### src/rtl/dram_axi_pkg.sv
// Shared AXI4 constants, command-word layout and FSM state type for the DRAM burst writer.
package dram_axi_pkg;

    localparam logic [1:0] AXI_BURST_INCR = 2'b01;
    localparam logic [2:0] AXI_SIZE_4B    = 3'b010;
    localparam logic [1:0] AXI_RESP_OKAY  = 2'b00;
    localparam logic [3:0] AXI_CACHE_BUF  = 4'b0011;

    // The len field sits directly above the address field in the command word.
    localparam int unsigned CTRL_LEN_LSB = 32;

    function automatic int unsigned ctrl_len_lsb(input int unsigned addr_w);
        return addr_w;
    endfunction

    typedef enum logic [1:0] {
        IDLE,
        AW,
        W,
        B
    } state_e;

endpackage

### src/rtl/dram_burst_writer.sv
// Turns each command from the command FIFO into one AXI4 INCR write burst fed from the data FIFO.
// One transaction at a time; progress count and sticky error flags for the control registers.
module dram_burst_writer
    import dram_axi_pkg::*;
#(
    parameter int unsigned ADDR_W  = 32,
    parameter int unsigned DATA_W  = 32,
    parameter int unsigned MAX_LEN = 64,
    parameter int unsigned AXI_ID  = 0
) (
    input  logic                       clk,
    input  logic                       rst,
    input  logic [8+ADDR_W-1:0]        ctrl_dout,
    input  logic                       ctrl_empty,
    output logic                       ctrl_rd_en,
    input  logic [DATA_W/8+DATA_W-1:0] data_dout,
    input  logic                       data_empty,
    output logic                       data_rd_en,
    output logic [3:0]                 m_awid,
    output logic [ADDR_W-1:0]          m_awaddr,
    output logic [7:0]                 m_awlen,
    output logic [2:0]                 m_awsize,
    output logic [1:0]                 m_awburst,
    output logic [3:0]                 m_awcache,
    output logic [2:0]                 m_awprot,
    output logic                       m_awvalid,
    input  logic                       m_awready,
    output logic [DATA_W-1:0]          m_wdata,
    output logic [DATA_W/8-1:0]        m_wstrb,
    output logic                       m_wlast,
    output logic                       m_wvalid,
    input  logic                       m_wready,
    input  logic [1:0]                 m_bresp,
    input  logic                       m_bvalid,
    output logic                       m_bready,
    output logic                       busy,
    output logic [31:0]                burst_cnt,
    output logic                       err_resp,
    output logic                       err_len,
    output logic                       err_4k
);

    localparam int unsigned LEN_LSB   = ctrl_len_lsb(ADDR_W);
    localparam int unsigned STRB_W    = DATA_W / 8;
    localparam logic [8:0]  MAX_LEN_W = 9'(MAX_LEN);

    state_e              state_q, state_d;
    logic [ADDR_W-1:0]   addr_q, addr_d;
    logic [7:0]          len_q, len_d;
    logic [7:0]          beat_q, beat_d;
    logic [31:0]         burst_cnt_q, burst_cnt_d;
    logic                err_resp_q, err_resp_d;
    logic                err_len_q, err_len_d;
    logic                err_4k_q, err_4k_d;

    logic [7:0]          cmd_len;
    logic [ADDR_W-1:0]   cmd_addr;
    logic [13:0]         burst_end;
    logic                last_beat;

    assign cmd_len   = ctrl_dout[LEN_LSB +: 8];
    assign cmd_addr  = ctrl_dout[ADDR_W-1:0];
    // Byte offset one past the final beat, relative to the enclosing 4 KB page.
    assign burst_end = {2'b00, addr_q[11:0]} + (14'(len_q) * 14'(STRB_W));
    assign last_beat = (beat_q == len_q - 8'd1);

    always_comb begin
        state_d     = state_q;
        addr_d      = addr_q;
        len_d       = len_q;
        beat_d      = beat_q;
        burst_cnt_d = burst_cnt_q;
        err_resp_d  = err_resp_q;
        err_len_d   = err_len_q;
        err_4k_d    = err_4k_q;
        ctrl_rd_en  = 1'b0;
        data_rd_en  = 1'b0;
        m_awvalid   = 1'b0;
        m_wvalid    = 1'b0;
        m_wlast     = 1'b0;
        m_bready    = 1'b0;

        unique case (state_q)
            IDLE: begin
                if (!ctrl_empty && !rst) begin
                    ctrl_rd_en = 1'b1;
                    addr_d     = cmd_addr;
                    len_d      = cmd_len;
                    beat_d     = '0;
                    if (cmd_len == 8'd0 || {1'b0, cmd_len} > MAX_LEN_W) begin
                        err_len_d = 1'b1;
                    end else begin
                        state_d = AW;
                    end
                end
            end
            AW: begin
                m_awvalid = 1'b1;
                if (m_awready) begin
                    state_d = W;
                    if (burst_end > 14'd4096) begin
                        err_4k_d = 1'b1;
                    end
                end
            end
            W: begin
                m_wvalid   = !data_empty;
                m_wlast    = last_beat;
                data_rd_en = !data_empty && m_wready;
                if (data_rd_en) begin
                    if (last_beat) begin
                        state_d = B;
                        beat_d  = '0;
                    end else begin
                        beat_d = beat_q + 8'd1;
                    end
                end
            end
            B: begin
                m_bready = 1'b1;
                if (m_bvalid) begin
                    burst_cnt_d = burst_cnt_q + 32'd1;
                    if (m_bresp != AXI_RESP_OKAY) begin
                        err_resp_d = 1'b1;
                    end
                    state_d = IDLE;
                end
            end
            default: state_d = IDLE;
        endcase
    end

    always_ff @(posedge clk) begin
        if (rst) begin
            state_q     <= IDLE;
            addr_q      <= '0;
            len_q       <= '0;
            beat_q      <= '0;
            burst_cnt_q <= '0;
            err_resp_q  <= 1'b0;
            err_len_q   <= 1'b0;
            err_4k_q    <= 1'b0;
        end else begin
            state_q     <= state_d;
            addr_q      <= addr_d;
            len_q       <= len_d;
            beat_q      <= beat_d;
            burst_cnt_q <= burst_cnt_d;
            err_resp_q  <= err_resp_d;
            err_len_q   <= err_len_d;
            err_4k_q    <= err_4k_d;
        end
    end

    assign m_awid    = 4'(AXI_ID);
    assign m_awaddr  = addr_q;
    assign m_awlen   = len_q - 8'd1;
    assign m_awsize  = AXI_SIZE_4B;
    assign m_awburst = AXI_BURST_INCR;
    assign m_awcache = AXI_CACHE_BUF;
    assign m_awprot  = '0;
    assign m_wdata   = data_dout[DATA_W-1:0];
    assign m_wstrb   = data_dout[DATA_W +: STRB_W];
    assign busy      = (state_q != IDLE);
    assign burst_cnt = burst_cnt_q;
    assign err_resp  = err_resp_q;
    assign err_len   = err_len_q;
    assign err_4k    = err_4k_q;

endmodule

### config.mk
export PLATFORM = ihp-sg13g2
export DESIGN_NAME = dram_burst_writer
export DESIGN_NICKNAME = d
export VERILOG_FILES = /design/src/rtl/dram_axi_pkg.sv /design/src/rtl/dram_burst_writer.sv
export SDC_FILE = /design/constraint.sdc
export NUM_CORES = 1
export LEC_CHECK = 0
export BUFFER_PORTS_ARGS = -buffer_cell sg13g2_buf_2
export CORE_MARGIN = 18
export CORE_UTILIZATION = 40
export CTS_BUF_LIST = sg13g2_buf_4
export DETAILED_ROUTE_END_ITERATION = 10
export PLACE_DENSITY = 0.7
export SYNTH_ARGS = -nofsm -noshare
export SYNTH_HDL_FRONTEND = slang
export SYNTH_SLANG_ARGS = --single-unit
### constraint.sdc
create_clock -name clk -period 1.4 [get_ports clk]
set_input_delay 0.07 -clock clk [delete_from_list [all_inputs] [get_ports clk]]
set_output_delay 0.07 -clock clk [all_outputs]
set_load 0.01 [all_outputs]
==> metrics.csv, run 1 <==
stage;metric;value;unit
setup_path;nature of the critical path endpoint;output port;
hold_path;hold crit path type;in -> reg;
synthesis;mean post-synth cell area;15.0;um^2
setup_path;required time worst endpoint;1.33;ns
detailed_routing;DR vias/cell;5.15;
setup_path;CP bufs+invs;3;
setup_path;Crit Path Class;reg -> out;
clock_tree;Clock Sinks;85;
clock_tree;Worst-Skew Late Latency;0.28;ns
clock_tree;root buffer cell;buf_4;
clock_tree;CTS buffer count;17;
layout;Core Util, Final;55.3;%
detailed_routing;DRT Wirelength;20100;um
die;well tap count;0;
setup_path;worst reg2reg path startpoint;len_q[0];
hold_path;min-delay src;rst;
global_route;vias in the first global route;4509;
sta;Tmin final;1.58;ns
detailed_routing;antenna-violating nets left;0;
run;Max Cap Viol;0;
sta;Setup Skew;0.00555;ns
synthesis;Synth cell types;34;
placed_design;placed cells;781;
die;Initial Util;41.3;%
global_route;pin count of the biggest net entering global routing;17;
die;row count;38;
setup_path;crit path max-delay cell type;or4_1;
layout;fraction of layout cells with a size suffix above 1;22.1;%
detailed_routing;routed len/inst;22.9;um
setup_path;reg2reg setup slack;-0.14;ns
layout;multi-input logic area;3750;um^2
layout;Antenna diodes;0;
synthesis;Gate Count Post-Synth;581;
global_route;initial antenna violation count;0;
placed_design;post-DP HPWL;15100;um
global_route;gr ovfl total;0;
synthesis;Synth Flop Type;dfrbpq_1;
power;worst vdd ir;4.70;mV
synthesis;Seq/Total Area, Yosys;47.7;%
layout;FILL cells;1179;
setup_path;Crit. Startpoint;len_q[0];
sta;Slew HR;90.9;%
sta;max-slew violation total from the final report;0;
die;IO Pins;219;
detailed_routing;vias after detailed routing;4520;
clock_tree;H-tree levels;4;
setup_path;Worst Path Max Fanout;4;
die;die area;33800;um^2
clock_tree;CTS tree;built;
die;Die Wd;184;um
sta;WHS;0.0670;ns
detailed_routing;DRC viols;0;
sta;worst setup margin;-0.177;ns
detailed_routing;initial DRC count;225;
setup_path;Crit path arrival time;1.51;ns
synthesis;synthesis warning total;1;
clock_tree;Reg clk slew, reported paths;0.05;ns
sta;Final Setup Violations;11;
die;Die H;184;um
layout;register area;4180;um^2
detailed_routing;drt first pass iters;4;
global_route;aggregate global-route resource usage;7.85;%
sta;max-fanout violation count;1;
layout;final std cells w/o fill;878;
die;core area;21200;um^2
setup_path;Worst path top cell family by delay;simple AND/OR/NAND/NOR gates;
global_route;first-pass GRT wire length;30500;um
layout;Total Nets Final;954;
placed_design;PortBufs;130;
synthesis;Cell Area, Synth;8730;um^2
sta;RSZ-0062 raised after global routing;true;
layout;area grow syn2layout;34.0;%
outcome;failing checks;fanout limit, setup timing;
setup_path;Worst path max stage delay;0.24;ns
setup_path;Critical Path Most Common Cell;buf_2;
outcome;status;finished with violations;
sta;Worst-Margin Slew;0.228;ns
clock_tree;CTS Buffer Depth;2;
sta;Final Hold Violating Endpoints;0;
synthesis;register bit total from synthesis;85;
placed_design;Placer Congestion;0.571;
setup_path;crit-path cells;or4_1, buf_1, o21ai_1, a21oi_1, a221oi_1, buf_2, nand2_2, nor2_2, buf_2;
sta;Fmax;0.634;GHz
sta;period utilisation layout;113;%
setup_path;CP startpoint kind;flip-flop;
power;pwr dens;435;nW/um^2
power;static leakage;656;nW
worst reg2reg max path, stage by stage, from the launching register on:
cell and delay (ns):
dfrbpq_2 0.20, or4_1 0.24, buf_1 0.10, o21ai_1 0.12, a21oi_1 0.08, a221oi_1 0.14
buf_1 0.11, buf_1 0.06, buf_1 0.07, a21o_2 0.14, buf_4 0.11, a21oi_1 0.06
through the flow:
stage	TNS, ns	instance area [um^2]	total power, mW	setup WS, ns
after CTS	-0.371	11600	5.11	-0.153
after detailed placement	0	10400	3.99	0.00463
after floorplan	0	9460	3.80	0.00176
after global placement	0	10400	3.97	0.0389
final	-1.38	11700	5.09	-0.177
after global routing	-2.89	11700	5.30	-0.314
registers in the layout, indices dropped and copies added, names as in the netlist:
signal     cells
err_len        1
state_q        2
m_awaddr      32
err_4k         1
err_resp       1
len_q          8
burst_cnt     32
beat_q         8
repair_timing:
item,4_1_cts,5_1_grt
pin swaps,12,16
hold buffers,40,0
resized for setup,12,20
endpoints found under the setup margin,5,32
hold endpoints to repair,40,0
setup buffers,20,11
Yosys cell counts, drive strengths merged (9+ instances only):
master	instances	area share (%)
nand2	102	8.5
buf	90	8.5
dfrbpq	85	48
nor2	57	4.8
o21ai	50	5.2
xnor2	30	5.0
inv	19	1.2
xor2	17	2.8
a21oi	15	1.6
nor3	15	1.6
and2	11	1.1
a221oi	10	1.7
or3	10	1.5
a21o	9	1.3
nand4	9	1.1
nor2b	9	0.93
cells by family (layout without fill, tap and decap cells):
kind of cell	Yosys count	in the layout	share of synthesized area, %
DFF	85	85	47.7
xor gates and xnor gates	47	47	7.81
and+or+nand+nor	250	250	24.4
AOI/OAI and AO/OA	87	87	10.1
muxes	1	1	0.208
buffers and inverters	109	307	9.64
other	2	101	0.166
worst paths after layout:
| kind | cells after the start | to |
|---|---|---|
| min reg2reg | 2 | err_len |
| max reg2reg | 11 | beat_q[5] |
| min | 3 | m_awaddr[6] |
| max | 9 | m_wlast |
power by group:
group / total [mW] / internal [mW] / switching [mW]
sequential: 3.43 / 3.38 / 0.0455
clock: 1.01 / 0.466 / 0.545
combinational: 0.648 / 0.316 / 0.332
cells in the final DEF, fill, tap and decap left out, types with 2 or more instances in the layout:
cell,count
a21oi_1,13
and2_1,10
dfrbpq_1,75
buf_2,141
inv_1,30
tiehi,89
a21oi_2,2
nand3_1,7
nand2b_1,5
buf_8,4
a21o_1,8
and4_1,4
a221oi_1,10
nand2_2,3
nor4_2,2
xnor2_1,30
nand4_1,9
nor2b_1,9
buf_4,24
nor3_1,14
a22oi_1,3
or2_1,4
or3_1,10
dlygate4sd3_1,40
nor2_2,3
nor2_1,54
dfrbpq_2,10
xor2_1,17
nand3b_1,4
and3_1,2
nor4_1,5
or4_1,2
o21ai_1,50
tielo,12
nand2_1,99
buf_1,68
per-layer routing:
metal   global-route usage, %  up-vias  routed length, um
Metal1                      -     2413                  -
Metal2                   20.4     1942              10800
Metal3                   11.8      165               8480
Metal4                  0.226        0                760
Metal5                      0        -                  0
cell type report:
type | count | area share [%]
multi-input cells | 385 | 32.1
clock buffers | 17 | 2.11
flip-flops and latches | 85 | 35.7
tie cells | 101 | 6.27
inverters | 19 | 0.884
clock inverters | 11 | 0.512
repair buffers | 260 | 22.4
Note: power is estimated with default switching activity, not from simulation.
==> inputs of run 2 (changes only) <==
CORE_ASPECT_RATIO = 0.7   (was default)
==> run 2 against run 1 <==
The flow still finishes with violations (fanout limit, setup timing). First-iteration DRC count grew 1.3%. Maximum frequency grew 2.9%. Global-route usage grew 0.24 points. Die area is 0.50% higher.
==> metrics.csv, run 2 (synthesis gave the netlist of run 1 again) <==
stage;metric;value;unit;change
setup_path;Crit. Startpoint;len_q[3];;
global_route;pin count of the biggest net entering global routing;17;;unchanged
layout;Antenna diodes;0;;unchanged
clock_tree;Worst-Skew Late Latency;0.30;ns;+0.02 ns
setup_path;required time worst endpoint;1.33;ns;about the same
hold_path;Hold Path Sink;state_q[1];;
detailed_routing;antenna-violating nets left;0;;unchanged
sta;max-slew violation total from the final report;0;;unchanged
power;pwr dens;439;nW/um^2;+0.80%
outcome;status;finished with violations;;
placed_design;PortBufs;130;;unchanged
clock_tree;CTS buffer count;17;;unchanged
clock_tree;CTS Buffer Depth;2;;unchanged
die;Die Wd;213;um;+16%
sta;worst setup margin;-0.133;ns;+0.0443 ns
layout;fraction of layout cells with a size suffix above 1;21.7;%;-0.42 points
global_route;first-pass GRT wire length;31700;um;+4.0%
clock_tree;H-tree levels;4;;unchanged
sta;Final Setup Violations;8;;-3
outcome;failing checks;fanout limit, setup timing;;
sta;period utilisation layout;109;%;-3.2 points
global_route;aggregate global-route resource usage;8.09;%;+0.24 points
setup_path;worst reg2reg path startpoint;len_q[3];;
clock_tree;Reg clk slew, reported paths;0.05;ns;about the same
setup_path;crit path max-delay cell type;dfrbpq_2;;
die;IO Pins;219;;unchanged
setup_path;FF-to-FF End;beat_q[2];;
detailed_routing;DRC viols;0;;unchanged
detailed_routing;drt first pass iters;5;;+1
die;well tap count;0;;unchanged
sta;Final Hold Violating Endpoints;0;;unchanged
clock_tree;Clock Sinks;85;;unchanged
setup_path;nature of the critical path endpoint;output port;;
global_route;initial antenna violation count;0;;unchanged
hold_path;WHS Path Cells;4;;+1
die;row count;32;;-16%
setup_path;CP bufs+invs;3;;unchanged
sta;Setup Skew;0.00954;ns;+0.00398 ns
global_route;gr ovfl total;0;;unchanged
setup_path;CP startpoint kind;flip-flop;;
layout;most frequent cells in the layout;buf_2 (142), nand2_1 (101), tiehi (89);;
power;Power Total;5.10;mW;+0.21%
power;worst vdd ir;13.6;mV;+190%
setup_path;reg2reg setup slack;-0.03;ns;+0.11 ns
sta;max-fanout violation count;1;;unchanged
detailed_routing;vias after detailed routing;4623;;+2.3%
setup_path;cells on worst reg2reg path;11;;unchanged
setup_path;Worst path top cell family by delay;simple AND/OR/NAND/NOR gates;;
sta;Slew HR;89.2;%;-1.7 points
global_route;vias in the first global route;4582;;+1.6%
die;Die H;160;um;-13%
die;core area;21300;um^2;+0.67%
die;die area;33900;um^2;+0.50%
setup_path;Critical Path Most Common Cell;buf_2;;
hold_path;hold crit path type;in -> reg;;
setup_path;Crit path arrival time;1.46;ns;-0.05 ns
sta;Fmax;0.652;GHz;+2.9%
detailed_routing;routed len/inst;24.1;um;+5.3%
placed_design;Placer Congestion;0.496;;-13%
sta;Worst-Margin Slew;0.270;ns;+0.0427 ns
layout;area grow syn2layout;33.2;%;
sta;Tmin final;1.53;ns;-0.0443 ns
layout;final std cells w/o fill;872;;-0.68%
layout;Core Util, Final;54.6;%;-0.69 points
layout;commonest non-fill, non-tap cell in the layout;buf_2;;
run;Max Cap Viol;0;;unchanged
setup_path;Crit Path Class;reg -> out;;
setup_path;Worst path max stage delay;0.20;ns;-0.04 ns
layout;FILL cells;1204;;+2.1%
power;static leakage;668;nW;+1.8%
setup_path;crit-path cells;buf_1, nor4_2, and3_1, o21ai_1, a221oi_1, buf_2, nand2_2, nor2_2, buf_2;;
placed_design;post-DP HPWL;16400;um;+8.1%
clock_tree;root buffer cell;buf_4;;
die;Initial Util;41.0;%;-0.27 points
placed_design;placed cells;792;;+1.4%
detailed_routing;initial DRC count;228;;+1.3%
layout;Total Nets Final;948;;-0.63%
sta;setup tns final;-0.312;ns;+1.07 ns
setup_path;Worst Path Max Fanout;3;;-1
hold_path;min-delay src;m_bvalid;;
clock_tree;CTS tree;built;;
detailed_routing;DR vias/cell;5.30;;+3.0%
sta;RSZ-0062 raised after global routing;true;;
detailed_routing;DRT Wirelength;21000;um;+4.6%
## run 2: cell types whose count changed in the layout (fill, tap and decap cells not counted), sizes merged
cell  previous run  this run
buf            237       231
## run 2: cell type report
cell class	instances	area, um^2	share of cell area (%)
Clock inverter	11	59.9	0.515
Multi-Input combinational cell	385	3780	32.5
Clock buffer	17	247	2.12
Inverter	19	103	0.889
Tie cell	101	733	6.30
Sequential cell	85	4180	35.9
Timing Repair Buffer	254	2530	21.7
## run 2: what timing repair did
action	CTS	global route
endpoints found under the setup margin	12	21
resized for setup	8	21
pin swaps	7	11
endpoints found under the hold margin	40	0
hold buffers	40	0
setup buffers	8	7
## run 2: worst max path at each step
stage,slack [ns],cells after the start,endpoint
floorplan,0.002,8,burst_cnt[31]
CTS,-0.13,7,m_wlast
detailed placement,-0.03,7,err_4k
global placement,-0.004,7,err_4k
finish,-0.13,9,m_wlast
global route,-0.28,8,m_wlast
## run 2: per-stage QoR
stage | hold WS (ns) | cell area, um^2 | setup slack [ns]
global placement | 0.140 | 10400 | -0.00388
floorplan | 0.166 | 9460 | 0.00176
global route | 0.0330 | 11600 | -0.278
finish | 0.0611 | 11600 | -0.133
CTS | 0.0404 | 11500 | -0.126
detailed placement | 0.140 | 10400 | -0.0307
## run 2: where the power goes
group / internal (mW) / switching, mW
Clock: 0.467 / 0.578
Combinational: 0.296 / 0.330
Sequential: 3.38 / 0.0458
## run 2: tightest hold or removal path, cell delays in order
cell	delay (ns)
buf_2	0.08
nand2_1	0.06
a22oi_1	0.07
nor2_1	0.04
## run 2: routing by layer
metal | wire (um) | part of all wire [%] | track usage (%) | vias up
Metal5 | 0 | 0 | 0 | -
Metal4 | 580 | 2.8 | 0.143 | 0
Metal3 | 8560 | 41 | 11.7 | 103
Metal2 | 11800 | 56 | 21.6 | 2124
Metal1 | - | - | - | 2396
==> inputs of run 3 (changes only) <==
SKIP_LAST_GASP = 1   (was default)
==> run 3 against run 2 <==
The flow still finishes with violations (fanout limit, setup timing). Sequential share of layout area about the same. Hold slack got worse by 0.0016 ns. Global-route usage unchanged. Sequential power about the same. Critical path depth decreased by 1. Sequential cell count unchanged. Maximum frequency decreased by 0.83%. Register-to-register slack got worse by 0.03 ns. Non-clock buffer count increased by 2. Utilization about the same. Clock skew about the same. Combinational power about the same. Critical endpoint unchanged.
==> metrics.csv, run 3 (synthesis gave the netlist of run 1 again) <==
stage;metric;value;unit;change
clock_tree;H-tree levels;4;;unchanged
setup_path;crit-path cells;or4_1, buf_1, nor2_2, o21ai_1, a221oi_1, nand2_2, nor2_2, buf_2;;
die;core area;21300;um^2;unchanged
layout;Total Nets Final;950;;+0.21%
placed_design;Placer Congestion;0.496;;unchanged
placed_design;placed cells;792;;unchanged
sta;Final Hold Violating Endpoints;0;;unchanged
die;well tap count;0;;unchanged
detailed_routing;DR vias/cell;5.32;;+0.29%
placed_design;PortBufs;130;;unchanged
detailed_routing;DRC viols;0;;unchanged
layout;multi-input logic area;3800;um^2;+0.43%
setup_path;Critical Path Most Common Cell;nor2_2;;
global_route;pin count of the biggest net entering global routing;17;;unchanged
layout;Antenna diodes;0;;unchanged
setup_path;nature of the critical path endpoint;output port;;
sta;RSZ-0062 raised after global routing;true;;
power;static leakage;666;nW;-0.27%
setup_path;CP startpoint kind;flip-flop;;
sta;Setup Skew;0.00975;ns;+0.000209 ns
clock_tree;Reg clk slew, reported paths;0.05;ns;about the same
sta;Tmin final;1.55;ns;+0.0128 ns
clock_tree;root buffer cell;buf_4;;
setup_path;Worst Path Max Fanout;5;;+2
sta;period utilisation layout;110;%;+0.91 points
power;Power Total;5.10;mW;about the same
setup_path;required time worst endpoint;1.33;ns;about the same
sta;WHS;0.0595;ns;-0.00157 ns
run;Max Cap Viol;0;;unchanged
global_route;aggregate global-route resource usage;8.09;%;unchanged
sta;Final Setup Violations;10;;+2
detailed_routing;vias after detailed routing;4647;;+0.52%
placed_design;post-place setup slack;-0.0307;ns;unchanged
layout;FILL cells;1210;;+0.50%
die;die area;33900;um^2;unchanged
setup_path;Crit path arrival time;1.48;ns;+0.02 ns
detailed_routing;antenna-violating nets left;0;;unchanged
sta;Slew HR;88.4;%;-0.82 points
die;Die Wd;213;um;unchanged
setup_path;crit path max-delay cell type;or4_1;;
clock_tree;CTS Buffer Depth;2;;unchanged
sta;worst setup margin;-0.146;ns;-0.0128 ns
outcome;failing checks;fanout limit, setup timing;;
sta;Worst-Margin Slew;0.291;ns;+0.0205 ns
layout;most frequent cells in the layout;buf_2 (139), nand2_1 (101), tiehi (89);;
global_route;first-pass GRT wire length;31700;um;unchanged
power;worst vdd ir;11.0;mV;-19%
detailed_routing;DRT Wirelength;21000;um;+0.13%
setup_path;Worst path max stage delay;0.25;ns;+0.05 ns
clock_tree;CTS buffer count;17;;unchanged
layout;final std cells w/o fill;874;;+0.23%
sta;max-fanout violation count;1;;unchanged
placed_design;post-DP HPWL;16400;um;unchanged
die;Initial Util;41.0;%;unchanged
global_route;initial antenna violation count;0;;unchanged
sta;max-slew violation total from the final report;0;;unchanged
die;Die H;160;um;unchanged
detailed_routing;routed len/inst;24.1;um;about the same
clock_tree;Worst-Skew Late Latency;0.30;ns;about the same
die;IO Pins;219;;unchanged
detailed_routing;drt first pass iters;4;;-1
setup_path;Crit Path Class;reg -> out;;
layout;register area;4180;um^2;about the same
layout;fraction of layout cells with a size suffix above 1;21.5;%;-0.16 points
layout;commonest non-fill, non-tap cell in the layout;buf_2;;
hold_path;hold crit path type;in -> reg;;
layout;area grow syn2layout;33.3;%;about the same
sta;Fmax;0.647;GHz;-0.83%
sta;setup tns final;-0.503;ns;-0.191 ns
detailed_routing;initial DRC count;202;;-11%
die;row count;32;;unchanged
global_route;gr ovfl total;0;;unchanged
clock_tree;Clock Sinks;85;;unchanged
outcome;status;finished with violations;;
global_route;vias in the first global route;4582;;unchanged
clock_tree;CTS tree;built;;
power;pwr dens;438;nW/um^2;about the same
## run 3: cell types whose count changed in the layout (fill, tap and decap cells not counted), moves of 3 or more
cell / previous run / this run
a21oi_2: 2 / 7
buf_1: 66 / 72
a21oi_1: 13 / 8
buf_2: 142 / 139
## run 3: final cells by class
class | count | area share (%)
Timing Repair Buffer | 256 | 21.6
Sequential cell | 85 | 35.9
Inverter | 19 | 0.889
Clock inverter | 11 | 0.514
Tie cell | 101 | 6.30
Clock buffer | 17 | 2.12
Multi-Input combinational cell | 385 | 32.6
## run 3: metrics by stage
stage	cell area, um^2	utilization [%]
2_1_floorplan	9460	-
3_3_place_gp	10400	49.0
3_5_place_dp	10400	49.0
4_1_cts	11500	53.9
5_1_grt	11600	54.6
6_report	11600	54.6
## run 3: worst max-delay path, delay by kind of cell, from the launching register on
family,cells,cell delay [ns]
AOI/OAI and AO/OA,2,0.30
buffers and inverters,2,0.20
DFF,1,0.21
and+or+nand+nor,4,0.48
## run 3: per-layer routing
layer,global-route usage [%],vias to the layer above,wire [um]
Metal4,0.143,0,544
Metal2,21.6,2140,11900
Metal5,0,-,0
Metal3,11.7,103,8580
Metal1,-,2404,-
## run 3: repair_timing
action | 4_1_cts | 5_1_grt
hold buffers | 40 | 0
pin swaps | 7 | 18
setup buffers | 8 | 11
setup endpoints to repair | 12 | 21
hold endpoints to repair | 40 | 0
resized for setup | 7 | 22
## run 3: power breakdown
part | internal (mW) | switching [mW] | total (mW)
Sequential | 3.38 | 0.0457 | 3.43
Combinational | 0.293 | 0.332 | 0.625
Clock | 0.467 | 0.579 | 1.05
## run 3: path summary, 6_finish.rpt
kind | startpoint | endpoint | slack, ns | cells after the start
worst min-delay path | m_bvalid | state_q[1] | 0.06 | 4
worst max register to register | len_q[0] | err_4k | -0.06 | 7
worst min register to register | m_awaddr[16] | m_awaddr[16] | 0.30 | 2
worst max-delay path | len_q[0] | m_wlast | -0.15 | 8
